[config.mk]
export PLATFORM = ihp-sg13g2
export DESIGN_NAME = ball_controller_flat
export DESIGN_NICKNAME = d
export VERILOG_FILES = /design/src/rtl/pong_pkg.sv /design/src/rtl/ball_controller_if.sv /design/src/rtl/frame_tick_gen.sv /design/src/rtl/ball_controller.sv /design/src/flat_wrapper.sv
export SDC_FILE = /design/constraint.sdc
export NUM_CORES = 1
export LEC_CHECK = 0
export ABC_AREA = 1
export BUFFER_PORTS_ARGS = -buffer_cell sg13g2_buf_2
export CAP_MARGIN = 5
export CORE_ASPECT_RATIO = 0.9
export CORE_MARGIN = 20
export CORE_UTILIZATION = 40
export DETAILED_ROUTE_END_ITERATION = 10
export PLACE_DENSITY_LB_ADDON = 0.3
export SLEW_MARGIN = 20
export SYNTH_ARGS = -nofsm -noshare
export SYNTH_HDL_FRONTEND = slang
export SYNTH_SLANG_ARGS = --single-unit
[constraint.sdc]
create_clock -name i_CLK -period 4.2 [get_ports i_CLK]
set_clock_uncertainty 0.05 [all_clocks]
set_input_delay 0 -clock i_CLK [delete_from_list [all_inputs] [get_ports i_CLK]]
set_output_delay 0 -clock i_CLK [all_outputs]
set_load 0.02 [all_outputs]
[src/rtl/pong_pkg.sv]
// pong_pkg
//   Shared Pong definitions: screen and geometry defaults, the game-state
//   encoding seen on o_state, direction encodings, and a vertical-overlap
//   helper used for paddle hit detection.
//   No ports (package).
package pong_pkg;

  localparam int PONG_SCREEN_W       = 640;
  localparam int PONG_SCREEN_H       = 480;
  localparam int PONG_BALL_SIZE      = 15;
  localparam int PONG_PADDLE_W       = 15;
  localparam int PONG_PADDLE_H       = 100;
  localparam int PONG_LEFT_PADDLE_X  = 20;
  localparam int PONG_RIGHT_PADDLE_X = 605;

  // Game-state encoding (visible on o_state)
  typedef enum logic [1:0] {
    ST_IDLE       = 2'd0,
    ST_SERVE_WAIT = 2'd1,
    ST_PLAY       = 2'd2
  } game_state_e;

  typedef enum logic {
    DIR_LEFT  = 1'b0,
    DIR_RIGHT = 1'b1
  } dir_x_e;

  typedef enum logic {
    DIR_UP   = 1'b0,
    DIR_DOWN = 1'b1
  } dir_y_e;

  // True when the ball's rows [ball_top, ball_top+ball_size) intersect the
  // paddle's rows [paddle_top, paddle_top+paddle_h). 11-bit math cannot wrap
  // for 10-bit inputs and in-range geometry.
  function automatic logic rows_overlap(input logic [10:0] ball_top,
                                        input logic [10:0] paddle_top,
                                        input logic [10:0] ball_size,
                                        input logic [10:0] paddle_h);
    return ((ball_top + ball_size) > paddle_top) &&
           (ball_top < (paddle_top + paddle_h));
  endfunction

endpackage

[src/rtl/ball_controller_if.sv]
// ball_controller_if
//   Bundles the frame-timing, serve, paddle and ball/score signals between
//   the game logic (master) and the ball controller (slave).
//   i_vSync           : vertical sync, active-low
//   i_serve           : serve request level
//   i_left/right_paddle_y : paddle top edges
//   o_ball_x/o_ball_y : ball top-left corner
//   o_left/right_score: one-cycle point pulses
//   o_state           : controller FSM state
interface ball_controller_if;
  import pong_pkg::*;

  logic       i_vSync;
  logic       i_serve;
  logic [9:0] i_left_paddle_y;
  logic [9:0] i_right_paddle_y;
  logic [9:0] o_ball_x;
  logic [9:0] o_ball_y;
  logic       o_left_score;
  logic       o_right_score;
  logic [1:0] o_state;

  modport master (
    output i_vSync, i_serve, i_left_paddle_y, i_right_paddle_y,
    input  o_ball_x, o_ball_y, o_left_score, o_right_score, o_state
  );

  modport slave (
    input  i_vSync, i_serve, i_left_paddle_y, i_right_paddle_y,
    output o_ball_x, o_ball_y, o_left_score, o_right_score, o_state
  );

endinterface

[src/rtl/frame_tick_gen.sv]
// frame_tick_gen
//   Produces a one-cycle frame tick on the falling edge of the active-low
//   vertical sync. The history flop resets to 1 so that a vSync already low
//   when reset is released is seen as a fresh frame start.
//   i_CLK   : pixel clock
//   i_RST   : asynchronous active-high reset
//   i_vSync : vertical sync, active-low
//   o_tick  : high for the single cycle where history=1 and current=0
module frame_tick_gen (
  input  logic i_CLK,
  input  logic i_RST,
  input  logic i_vSync,
  output logic o_tick
);

  logic vsync_q;

  // vSync history flop
  always_ff @(posedge i_CLK or posedge i_RST) begin
    if (i_RST) begin
      vsync_q <= 1'b1;
    end else begin
      vsync_q <= i_vSync;
    end
  end

  assign o_tick = vsync_q & ~i_vSync;

endmodule

[src/rtl/ball_controller.sv]
// ball_controller
//   Pong ball motion engine. Holds ball position and direction, advances
//   them once per frame tick while in PLAY, bounces off the top/bottom walls
//   and the paddle faces, and pulses a score output when a ball is missed.
//   i_CLK : pixel clock
//   i_RST : asynchronous active-high reset
//   bus   : slave side of ball_controller_if (vSync, serve, paddles in;
//           ball position, score pulses, state out). All outputs registered.
module ball_controller
  import pong_pkg::*;
#(
  parameter int SCREEN_W       = PONG_SCREEN_W,
  parameter int SCREEN_H       = PONG_SCREEN_H,
  parameter int BALL_SIZE      = PONG_BALL_SIZE,
  parameter int PADDLE_W       = PONG_PADDLE_W,
  parameter int PADDLE_H       = PONG_PADDLE_H,
  parameter int LEFT_PADDLE_X  = PONG_LEFT_PADDLE_X,
  parameter int RIGHT_PADDLE_X = PONG_RIGHT_PADDLE_X,
  parameter int SPEED          = 2,
  parameter int SERVE_DELAY    = 60
) (
  input  logic             i_CLK,
  input  logic             i_RST,
  ball_controller_if.slave bus
);

  localparam int CNT_W = (SERVE_DELAY < 2) ? 1 : $clog2(SERVE_DELAY + 1);

  // All motion arithmetic is 11-bit so sums of 10-bit values never wrap.
  localparam logic [10:0] W_C      = 11'(SCREEN_W);
  localparam logic [10:0] H_C      = 11'(SCREEN_H);
  localparam logic [10:0] B_C      = 11'(BALL_SIZE);
  localparam logic [10:0] S_C      = 11'(SPEED);
  localparam logic [10:0] PH_C     = 11'(PADDLE_H);
  localparam logic [10:0] LFACE_C  = 11'(LEFT_PADDLE_X + PADDLE_W);
  localparam logic [10:0] RFACE_C  = 11'(RIGHT_PADDLE_X);
  localparam logic [9:0]  RSTOP_C  = 10'(RIGHT_PADDLE_X - BALL_SIZE);
  localparam logic [9:0]  X_CTR_C  = 10'((SCREEN_W - BALL_SIZE) / 2);
  localparam logic [9:0]  Y_CTR_C  = 10'((SCREEN_H - BALL_SIZE) / 2);
  localparam logic [CNT_W-1:0] DELAY_C = CNT_W'(SERVE_DELAY);

  game_state_e      state_q, state_d;
  logic [9:0]       x_q, x_d, y_q, y_d;
  dir_x_e           dir_x_q, dir_x_d;
  dir_y_e           dir_y_q, dir_y_d;
  logic [CNT_W-1:0] cnt_q, cnt_d;
  logic             lscore_q, lscore_d, rscore_q, rscore_d;

  logic             tick;
  logic [10:0]      x_w, y_w, lpy_w, rpy_w;
  logic [9:0]       y_step;
  dir_y_e           dir_y_step;
  logic             l_hit, r_hit, l_miss, r_miss;

  frame_tick_gen u_frame_tick_gen (
    .i_CLK   (i_CLK),
    .i_RST   (i_RST),
    .i_vSync (bus.i_vSync),
    .o_tick  (tick)
  );

  assign x_w   = {1'b0, x_q};
  assign y_w   = {1'b0, y_q};
  assign lpy_w = {1'b0, bus.i_left_paddle_y};
  assign rpy_w = {1'b0, bus.i_right_paddle_y};

  // Left face is crossed when x lands in [face, face+SPEED); written without
  // subtraction so small x cannot underflow.
  assign l_hit  = (x_w >= LFACE_C) && (x_w < (LFACE_C + S_C)) &&
                  rows_overlap(y_w, lpy_w, B_C, PH_C);
  assign r_hit  = ((x_w + B_C) <= RFACE_C) && (RFACE_C < (x_w + B_C + S_C)) &&
                  rows_overlap(y_w, rpy_w, B_C, PH_C);
  assign l_miss = (x_w < S_C);
  assign r_miss = ((x_w + B_C + S_C) > W_C);

  // Candidate vertical move with wall clamping for this tick
  always_comb begin
    y_step     = y_q;
    dir_y_step = dir_y_q;
    if (dir_y_q == DIR_DOWN) begin
      if ((y_w + S_C + B_C) >= H_C) begin
        y_step     = 10'(H_C - B_C);
        dir_y_step = DIR_UP;
      end else begin
        y_step     = 10'(y_w + S_C);
        dir_y_step = DIR_DOWN;
      end
    end else begin
      if (y_w < S_C) begin
        y_step     = 10'd0;
        dir_y_step = DIR_DOWN;
      end else begin
        y_step     = 10'(y_w - S_C);
        dir_y_step = DIR_UP;
      end
    end
  end

  // FSM next-state, motion and score-pulse logic
  always_comb begin
    state_d  = state_q;
    x_d      = x_q;
    y_d      = y_q;
    dir_x_d  = dir_x_q;
    dir_y_d  = dir_y_q;
    cnt_d    = cnt_q;
    lscore_d = 1'b0;
    rscore_d = 1'b0;

    case (state_q)
      ST_IDLE: begin
        if (bus.i_serve) begin
          state_d = ST_SERVE_WAIT;
          cnt_d   = '0;
        end else begin
          state_d = ST_IDLE;
        end
      end

      ST_SERVE_WAIT: begin
        if (cnt_q == DELAY_C) begin
          state_d = ST_PLAY;
        end else if (tick) begin
          cnt_d = cnt_q + CNT_W'(1);
        end else begin
          cnt_d = cnt_q;
        end
      end

      ST_PLAY: begin
        if (tick) begin
          // Horizontal: paddle hit outranks miss
          if (dir_x_q == DIR_LEFT) begin
            if (l_hit) begin
              x_d     = 10'(LFACE_C);
              dir_x_d = DIR_RIGHT;
            end else if (l_miss) begin
              rscore_d = 1'b1;
            end else begin
              x_d = 10'(x_w - S_C);
            end
          end else begin
            if (r_hit) begin
              x_d     = RSTOP_C;
              dir_x_d = DIR_LEFT;
            end else if (r_miss) begin
              lscore_d = 1'b1;
            end else begin
              x_d = 10'(x_w + S_C);
            end
          end

          // A miss recentres and serves toward the loser; the y move is dropped
          if (lscore_d || rscore_d) begin
            state_d = ST_IDLE;
            x_d     = X_CTR_C;
            y_d     = Y_CTR_C;
            dir_x_d = rscore_d ? DIR_LEFT : DIR_RIGHT;
            dir_y_d = (dir_y_q == DIR_UP) ? DIR_DOWN : DIR_UP;
          end else begin
            y_d     = y_step;
            dir_y_d = dir_y_step;
          end
        end else begin
          state_d = ST_PLAY;
        end
      end

      default: begin
        state_d = ST_IDLE;
      end
    endcase
  end

  // State, position, direction, counter and score registers
  always_ff @(posedge i_CLK or posedge i_RST) begin
    if (i_RST) begin
      state_q  <= ST_IDLE;
      x_q      <= X_CTR_C;
      y_q      <= Y_CTR_C;
      dir_x_q  <= DIR_RIGHT;
      dir_y_q  <= DIR_DOWN;
      cnt_q    <= '0;
      lscore_q <= 1'b0;
      rscore_q <= 1'b0;
    end else begin
      state_q  <= state_d;
      x_q      <= x_d;
      y_q      <= y_d;
      dir_x_q  <= dir_x_d;
      dir_y_q  <= dir_y_d;
      cnt_q    <= cnt_d;
      lscore_q <= lscore_d;
      rscore_q <= rscore_d;
    end
  end

  assign bus.o_ball_x      = x_q;
  assign bus.o_ball_y      = y_q;
  assign bus.o_left_score  = lscore_q;
  assign bus.o_right_score = rscore_q;
  assign bus.o_state       = state_q;

endmodule

[src/flat_wrapper.sv]
// flat-port wrapper written by rule: the top's interface ports become plain ports
module ball_controller_flat import pong_pkg::*;
#(
  parameter int SCREEN_W       = PONG_SCREEN_W,
  parameter int SCREEN_H       = PONG_SCREEN_H,
  parameter int BALL_SIZE      = PONG_BALL_SIZE,
  parameter int PADDLE_W       = PONG_PADDLE_W,
  parameter int PADDLE_H       = PONG_PADDLE_H,
  parameter int LEFT_PADDLE_X  = PONG_LEFT_PADDLE_X,
  parameter int RIGHT_PADDLE_X = PONG_RIGHT_PADDLE_X,
  parameter int SPEED          = 2,
  parameter int SERVE_DELAY    = 60
)
  (i_CLK, i_RST, bus_i_vSync, bus_i_serve, bus_i_left_paddle_y, bus_i_right_paddle_y, bus_o_ball_x, bus_o_ball_y, bus_o_left_score, bus_o_right_score, bus_o_state);
  ball_controller_if bus_i ();
  input  logic i_CLK;
  input  logic i_RST;
  input wire logic [$bits(bus_i.i_vSync)-1:0] bus_i_vSync;
  input wire logic [$bits(bus_i.i_serve)-1:0] bus_i_serve;
  input wire logic [$bits(bus_i.i_left_paddle_y)-1:0] bus_i_left_paddle_y;
  input wire logic [$bits(bus_i.i_right_paddle_y)-1:0] bus_i_right_paddle_y;
  output wire logic [$bits(bus_i.o_ball_x)-1:0] bus_o_ball_x;
  output wire logic [$bits(bus_i.o_ball_y)-1:0] bus_o_ball_y;
  output wire logic [$bits(bus_i.o_left_score)-1:0] bus_o_left_score;
  output wire logic [$bits(bus_i.o_right_score)-1:0] bus_o_right_score;
  output wire logic [$bits(bus_i.o_state)-1:0] bus_o_state;
  assign bus_i.i_vSync = bus_i_vSync;
  assign bus_i.i_serve = bus_i_serve;
  assign bus_i.i_left_paddle_y = bus_i_left_paddle_y;
  assign bus_i.i_right_paddle_y = bus_i_right_paddle_y;
  assign bus_o_ball_x = bus_i.o_ball_x;
  assign bus_o_ball_y = bus_i.o_ball_y;
  assign bus_o_left_score = bus_i.o_left_score;
  assign bus_o_right_score = bus_i.o_right_score;
  assign bus_o_state = bus_i.o_state;
  ball_controller #(.SCREEN_W(SCREEN_W), .SCREEN_H(SCREEN_H), .BALL_SIZE(BALL_SIZE), .PADDLE_W(PADDLE_W), .PADDLE_H(PADDLE_H), .LEFT_PADDLE_X(LEFT_PADDLE_X), .RIGHT_PADDLE_X(RIGHT_PADDLE_X), .SPEED(SPEED), .SERVE_DELAY(SERVE_DELAY)) u_core (.i_CLK(i_CLK), .i_RST(i_RST), .bus(bus_i));
endmodule
# After elaboration in Yosys (flattened, before gate mapping)
# Index checks and enable logic that the tools add are counted.
[word_totals] regBits=33 in_bits=24 wordCells=100
[classes] n_addsub=11 magnitude_cmp=12 n_eq_ne=10 n_mux=43 n_bitwise=2 reduce_logical=13
[ops] operator="10-bit 2-to-1 mux" n=10
[ops] operator="1-bit 2-to-1 mux" n=25
[ops] operator="10-bit by 4-bit adder with 11-bit output (second input constant)" n=2
[ops] operator="10-bit by 7-bit adder with 11-bit output (second input constant)" n=2
[ops] operator="11-bit by 10-bit greater-than comparator with 1-bit output" n=2
[ops] operator="10-bit by 11-bit less-than comparator with 1-bit output" n=2
[ops] operator="10-bit by 2-bit less-than comparator with 1-bit output (second input constant)" n=2
[ops] operator="10-bit by 2-bit subtractor with 10-bit output (second input constant)" n=2
[ops] operator="6-bit 2-to-1 mux" n=3
[ops] operator="6-bit one-hot mux with 2 select lines" n=1
[ops] operator="10-bit by 2-bit adder with 11-bit output (second input constant)" n=1
[ops] operator="11-bit by 2-bit adder with 11-bit output (second input constant)" n=1
[ops] operator="11-bit by 4-bit adder with 11-bit output (second input constant)" n=1
[ops] operator="11-bit by 9-bit greater-or-equal comparator with 1-bit output (second input constant)" n=1
[ops] operator="11-bit by 10-bit greater-than comparator with 1-bit output (second input constant)" n=1
[ops] operator="11-bit by 10-bit <= comparator with 1-bit output (second input constant)" n=1
[ops] operator="10-bit by 11-bit less-than comparator with 1-bit output (first input constant)" n=1
[ops] operator="10-bit by 2-bit adder with 10-bit output (second input constant)" n=1
[ops] operator="10-bit by 6-bit greater-or-equal comparator with 1-bit output (second input constant)" n=1
[ops] operator="10-bit by 6-bit less-than comparator with 1-bit output (second input constant)" n=1
[ops] operator="4-bit AND reduction" n=2
[ops] operator="6-bit by 1-bit adder with 6-bit output (second input constant)" n=1
[ops] operator="6-bit equality test (second input constant)" n=1
[ops] operator="1-bit logical AND" n=6
[ops] operator="15 further kinds" n=20

# Longest topological paths before layout
# Gate-level depths: netlist (run 1).
[logic_depth] ltp_word=13 depth_mapped=21

# By module
# From an unflattened synthesis (run 1), not the netlist that was laid out.
[unflattened] cells_unflattened=505 area_unflattened_um2=5578.9
[by_module_without_submodules] module="ball_controller" n_inst=1 cells_each=501 area_each_um2=5508.2
[by_module_without_submodules] module="frame_tick_gen" n_inst=1 cells_each=4 area_each_um2=70.8

# Least setup slack after synthesis (run 1)
# No wires, ideal clock.
[synth_path] path_kind="register to register" from="reg u_core.x_q[1] (netlist: u_core.bus.o_ball_x[1])" to="reg u_core.x_q[2] (netlist: u_core.bus.o_ball_x[2])" arrival_ns=1.519 path_slack_ns=2.515 path_stages_with_launch=17 path_buffers=2 period_less_slack_ns=1.685 path_cell_list="dfrbpq_1 buf_16 nor2_2 nand3_1 buf_4 nand4_1 nor2_2 inv_2 nor3_2 nor2_1 o21ai_1 nand2_2 nor2_2 inv_4 a21oi_2 o21ai_1 nand2_1"
[synth_via] elab_chain_cells=12
[synth_rtl] element="from (decl)" line_no="ball_controller.sv:43" source="logic [9:0] x_q, x_d, y_q, y_d;"
[synth_rtl] element="from (signal assigned)" line_no="ball_controller.sv:179" source="x_q <= X_CTR_C;"
[synth_rtl] element="from (signal assigned)" line_no="ball_controller.sv:188" source="x_q <= x_d;"
[synth_rtl] element="10-bit by 4-bit adder with 11-bit output" line_no="ball_controller.sv:71, ball_controller.sv:74"
[synth_rtl] element="11-bit by 2-bit adder with 11-bit output" line_no="ball_controller.sv:71, ball_controller.sv:74"
[synth_rtl] element="10-bit by 11-bit less-than comparator with 1-bit output" line_no="ball_controller.sv:71" source="assign r_hit = ((x_w + B_C) <= RFACE_C) && (RFACE_C < (x_w + B_C + S_C)) &&"
[synth_rtl] element="1-bit logical AND (2 in a row)" line_no="ball_controller.sv:71"
[synth_rtl] element="1-bit 2-to-1 mux" line_no="ball_controller.sv:143" source="if (r_hit) begin"
[synth_rtl] element="1-bit 2-to-1 mux" line_no="ball_controller.sv:133" source="if (dir_x_q == DIR_LEFT) begin"
[synth_rtl] element="1-bit 2-to-1 mux" line_no="ball_controller.sv:131" source="if (tick) begin"
[synth_rtl] element="1-bit 2-to-1 mux" line_no="ball_controller.sv:110" source="case (state_q)"
[synth_rtl] element="1-bit logical OR" line_no="ball_controller.sv:154" source="if (lscore_d || rscore_d) begin"
[synth_rtl] element="4-bit by 2-bit != test with 1-bit output (no source line) / 4-bit != test (equally long branches)"
[synth_rtl] element="4-bit AND reduction (no source line)"
# Several ways; a longest one is shown, not always the timed one. The select of a mux whose other input is x is not followed.
# A chain may end at the register's enable or synchronous reset.

# Worst setup path in the final report (run 1)
# Same ends and word-level chain as after synthesis.

==> results of run 1 <==
-- Yosys cell counts (9+ instances only) --
library cell / number
a21oi_1: 34
nor3_1: 9
o21ai_1: 30
dfrbpq_1: 33
nand2_1: 130
nor2_1: 69
xnor2_1: 29
inv_1: 68
a22oi_1: 18
nand3_1: 35
nand2b_1: 11
-- critical path: stages, from the launching register on --
cell and delay (ns):
dfrbpq_1 0.25, nor2_2 0.13, nand3_1 0.22, xnor2_1 0.20, inv_1 0.06, nor2_1 0.04, nand2b_1 0.08, nor3_1 0.05
o21ai_1 0.17, nand2_2 0.16, nor2_2 0.24, inv_4 0.07, a21oi_2 0.06, o21ai_1 0.05, nand2_1 0.04
-- worst paths after layout --
path	start	endpoint	slack (ns)	cells after the start
worst max register to register	u_core.bus.o_ball_x[1]	u_core.bus.o_ball_x[2]	2.22	14
worst min register to register	u_core.cnt_q[5]	u_core.cnt_q[5]	0.25	1
max in group asynchronous	i_RST	u_core.bus.o_ball_x[8]	3.48	4
worst min-delay path	i_RST	u_core.cnt_q[1]	0.07	2
min in group i_CLK	bus_i_left_paddle_y[8]	u_core.bus.o_ball_x[0]	0.13	6
worst max-delay path	u_core.bus.o_ball_x[1]	u_core.bus.o_ball_x[2]	2.22	14
-- timing repair --
item                      CTS  global route
setup buffers               0             0
hold buffers                2             0
hold endpoints to repair    2             0
-- flip-flops by register name, summed over array words and instances (netlist names) --
name / count
u_core.bus.o_ball_x: 10
u_core.bus.o_left_score: 1
u_core.dir_y_q: 1
u_core.bus.o_state: 2
u_core.u_frame_tick_gen.vsync_q: 1
u_core.bus.o_ball_y: 10
u_core.dir_x_q: 1
u_core.cnt_q: 6
u_core.bus.o_right_score: 1
-- logic make-up after synthesis --
| group | count (synthesis) | share of synthesized area [%] |
|---|---|---|
| simple gates | 280 | 38.0 |
| xor+xnor | 30 | 7.44 |
| buf+inv | 97 | 12.5 |
| flops | 33 | 27.6 |
| compound gates | 87 | 14.4 |
-- routing by layer --
layer	global-route usage [%]	share of wire (%)	wire length, um
Metal3	11.2	48	5730
Metal4	0	1.3	158
Metal5	0	0.29	35
Metal2	15.1	51	6080
-- power breakdown --
group | total, mW | switching, mW | internal, mW
combinational | 0.590 | 0.364 | 0.225
sequential | 0.576 | 0.0641 | 0.512
clock | 0.162 | 0.0786 | 0.0834
-- final cells by class --
type / instances / area [um2]
multi-input combinational: 397 / 3510
inverter: 76 / 432
sequential: 33 / 1620
clock inverter: 7 / 38.1
clock buffer: 9 / 131
fill: 967 / 7670
timing repair buffer: 61 / 546
-- metrics by stage --
stage | utilization (%) | cells | total power, mW
2_1_floorplan | - | 527 | 1.06
3_3_place_gp | 43.5 | 565 | 1.15
3_5_place_dp | 43.5 | 565 | 1.17
4_1_cts | 45.0 | 583 | 1.33
5_1_grt | 45.0 | 583 | 1.43
6_report | 45.0 | 583 | 1.33
==> flow_summary.toml, run 1 <==
[status]
status = "finished, final reports clean"

[worst_setup_path]
worstPathRequired_ns = 4.25
cp.arrival_ns = 2.03
start_kind = "flip-flop"
path_class = "reg -> reg"
end_kind = "flip-flop"
path_max_fanout = 8

[yosys]
synth.distinct_cells = 29
ys.flop_type = "dfrbpq_1"
synth_seq_cells = 33
yosys_warnings = 1
seq_area_frac_synth_pct = 27.6
syn_inst = 527
yosysTopAreaCell = "dfrbpq_1"
yosys-top-cells-area = "dfrbpq_1 28%, nand2_1 16%, nor2_1 8.6%, xnor2_1 7.2%, inv_1 6.3%"
synthesis.nets = 551
syn-mean-instance-area_um2 = 11.1
netlist_area_um2 = 5860
synth.top_cell.area_share_pct = 27.6

[floorplanning]
ioPinCount = 48
num_rows = 29
die_h_um = 155
start_util_pct = 42.0
coreArea_um2 = 13900
die-area_um2 = 25900
taps = 0
die_x_um = 168

[clocking]
cts_buffers = 9
clockBufferDepth = 2
cts_htree_levels = 3
cts_resized = 0
clk_pin_slew_ns = 0.04
cts.sinks = 33
cts_tree = "done"
clock_latency_ns = 0.22
cts_root_buf = "buf_4"

[place]
port_buffers = 47
hpwl_mm = 9.84
gp_congestion = 0.481
placed_area_um2 = 6070
place_ws_ns = 2.23

[routing]
wire_per_inst_um = 20.6
finalWirelength_mm = 12.0
dr.pass1.iters = 4
vias_per_cell = 5.78
drtIter0Drc = 166
antenna_left = 0
drc = 0
vias = 3368

[finish]
drive_above_1_share_pct = 12.9
diodes = 0
fin_nets = 602
post-route-cell-area_um2 = 6270
area_growth_pct = 7.07
layout_common_cells = "130 x nand2_1, 75 x inv_1, 69 x nor2_1"
final_common_cell = "nand2_1"

[global_routing]
grt_antenna_before_repair = 0
overflow = 0
grt_max_degree = 9
grt_usage_pct = 6.47
grt_pass1_vias = 3486
grt_first_pass_wirelength_mm = 19.9

[sta]
worstMarginPinSlew_ns = 0.282
fmax_ghz = 0.505
rsz0062_at_grt = "false"
fanout_violations = 0
worst_slack_ns = 2.22
fin_crit_sh_pct = 47.1
holdWs_ns = 0.0732
relSlewSlack_pct = 88.8
fin_tns_setup_ns = 0
finalMaxSlewViolations = 0
setup_viol = 0
hold_viol_final = 0
fin_crit_ns = 1.98

[power_and_ir_drop]
powerDensity_nw_per_um2 = 212
vdd_ir_drop_max_mv = 3.05
power.leakage_nw = 485

[hold_path]
hold_class = "in -> async"

[run]
max_cap_viol_count = 0
No activity file was read; power rests on OpenSTA's default activity.
==> run 2, diff against run 1 <==
Settings changed: ABC_AREA 1 to 0.
Clock period 4.2 ns to 1.7 ns, I/O delays scaled along.
==> run 2 against run 1 <==
  * Sequential power up 110%
  * Final cell count up 22%
  * Non-clock buffer count up 103
  * Critical path depth down 3
  * Synthesized cell count up 11%
  * Core utilization up 2.4 points
  * Hold slack worse by 0.012 ns
  * Design area up 26%
  * Largest cell class unchanged
  * Highest routed layer is now Metal4
==> flow_summary.toml, run 2 <==
[worst_setup_path]
path_class = "reg -> reg"
path_buf_inv = 2
cp.arrival_ns = 1.74
start_kind = "flip-flop"
critPathTopFamily = "simple AND/OR/NAND/NOR gates"
cpPeakStageDelay_ns = 0.23
cp_common_cell = "a22oi_1"
path_max_fanout = 8
crit_slowest_cell = "dfrbpq_2"
ff2ff_setup_slack_ns = 0.002
end_kind = "flip-flop"
worstPathRequired_ns = 1.74
crit_chain = "buf_1 -> nand2b_1 -> o21ai_1 -> or4_1 -> a22oi_1 -> a21o_1 -> nand4_1 -> a22oi_1 -> buf_2 -> nor3_1 -> nor4_2"

[routing]
metal2_length_mm = 7.93
antenna_left = 0
vias_per_cell = 6.36
finalWirelength_mm = 16.3
drc = 0
vias = 4513
wl_metal4_um = 743
routed.top_layer = "Metal4"
route.metal3.wl_mm = 7.65
dr.pass1.iters = 4
wire_per_inst_um = 23.0
drtIter0Drc = 257

[power_and_ir_drop]
report.power.total_mw = 2.32
powerDensity_nw_per_um2 = 292
vdd_ir_drop_max_mv = 3.19
power.leakage_nw = 575

[run]
max_cap_viol_count = 0

[global_routing]
grt_max_degree = 9
grt_first_pass_wirelength_mm = 26.4
overflow = 0
grt_pass1_vias = 4376
grt_antenna_before_repair = 0
grt_usage_pct = 7.62

[clocking]
cts_root_buf = "buf_4"
clk_pin_slew_ns = 0.05
cts_htree_levels = 3
cts_tree = "done"
clockBufferDepth = 2
cts_buffers = 9
clock_latency_ns = 0.23
cts.sinks = 33

[sta]
holdWs_ns = 0.0614
hold_viol_final = 0
worstMarginPinSlew_ns = 0.252
fin_crit_ns = 1.70
relSlewSlack_pct = 90.0
fanout_violations = 0
rsz0062_at_grt = "true"
setup_viol = 0
finalMaxSlewViolations = 0
fmax_ghz = 0.589
fin_crit_sh_pct = 99.9

[floorplanning]
num_rows = 32
start_util_pct = 41.4
taps = 0
ioPinCount = 48
die-area_um2 = 29400
die_x_um = 179
coreArea_um2 = 16700
die_h_um = 165

[finish]
fillers = 1083
fin_nets = 729
layout_common_cells = "92 x buf_1, 80 x o21ai_1, 66 x buf_2"
post-route-cell-area_um2 = 7930
final_common_cell = "buf_1"
diodes = 0
final_cells = 710
seq_area_um2 = 1630
multiInputGateArea_um2 = 4550
area_growth_pct = 14.5
drive_above_1_share_pct = 15.6

[yosys]
netlist_area_um2 = 6920
syn_inst = 585
ys.flop_type = "dfrbpq_1"
synth.most_common_cell = "o21ai_1"
yosysTopAreaCell = "dfrbpq_1"
synthesis.nets = 609
syn-mean-instance-area_um2 = 11.8
synth_seq_cells = 33
synthTopCellsByCount = "80 x o21ai_1, 60 x nand2_1, 56 x nor2_1"
synth.distinct_cells = 37
synth.top_cell.area_share_pct = 23.4
yosys_warnings = 1
seq_area_frac_synth_pct = 23.4
yosys-top-cells-area = "dfrbpq_1 23%, o21ai_1 10%, nand2_1 6.3%, nor2_1 5.9%, a21oi_1 5.6%"

[place]
hpwl_mm = 13.1
dpl.cell_count = 671
port_buffers = 47
placed_area_um2 = 7470
gp_congestion = 0.497

[status]
status = "finished, final reports clean"

[hold_path]
hold_class = "in -> async"
-- run 2: layout make-up --
type	instances	area share (%)
multi-input combinational	461	57.3
clock buffer	9	1.65
clock inverter	7	0.481
inverter	36	2.47
timing repair buffer	164	17.5
sequential	33	20.6
-- run 2: logic make-up (layout without fill, tap and decap cells) --
kind of cell	count (synthesis)	in the layout	synth area share, %
AO/OA/AOI/OAI	186	186	28.0
XOR/XNOR	9	9	1.89
buffers and inverters	91	216	11.3
flip-flops	33	33	23.4
multiplexers	6	6	1.57
AND/OR/NAND/NOR	260	260	33.9
-- run 2: metrics by stage --
step,utilization [%],TNS [ns],setup WS (ns)
detailed placement,44.7,-0.161,-0.0641
finish,47.4,0,0.00219
CTS,46.3,-0.00634,-0.00634
floorplan,-,0,0.0619
global route,47.4,-0.631,-0.128
global placement,44.7,-0.0993,-0.0451
-- run 2: worst paths after layout --
| kind | from | to | cells after the start |
|---|---|---|---|
| max in group asynchronous | i_RST | u_core.bus.o_ball_x[2] | 3 |
| min in group i_CLK | bus_i_left_paddle_y[9] | u_core.bus.o_ball_x[0] | 6 |
| worst max register to register | u_core.bus.o_ball_y[2] | u_core.bus.o_ball_x[2] | 11 |
| worst max-delay path | u_core.bus.o_ball_y[2] | u_core.bus.o_ball_x[2] | 11 |
| worst min-delay path | i_RST | u_core.dir_y_q | 2 |
| worst min register to register | u_core.bus.o_state[1] | u_core.bus.o_state[0] | 1 |
-- run 2: metal layers --
metal	vias to the layer above	global-route usage (%)
Metal2	2028	18.4
Metal4	0	0.126
Metal1	2328	-
Metal5	-	0
Metal3	157	12.6
-- run 2: what timing repair did --
item	CTS	global route
hold buffers	2	0
pin swaps	11	28
setup buffers	5	16
resized for setup	9	17
endpoints found under the setup margin	6	18
hold endpoints to repair	3	0
-- run 2: power by group --
| part | switching (mW) | internal, mW |
|---|---|---|
| clock network | 0.200 | 0.206 |
| registers | 0.0620 | 1.13 |
| logic | 0.427 | 0.293 |
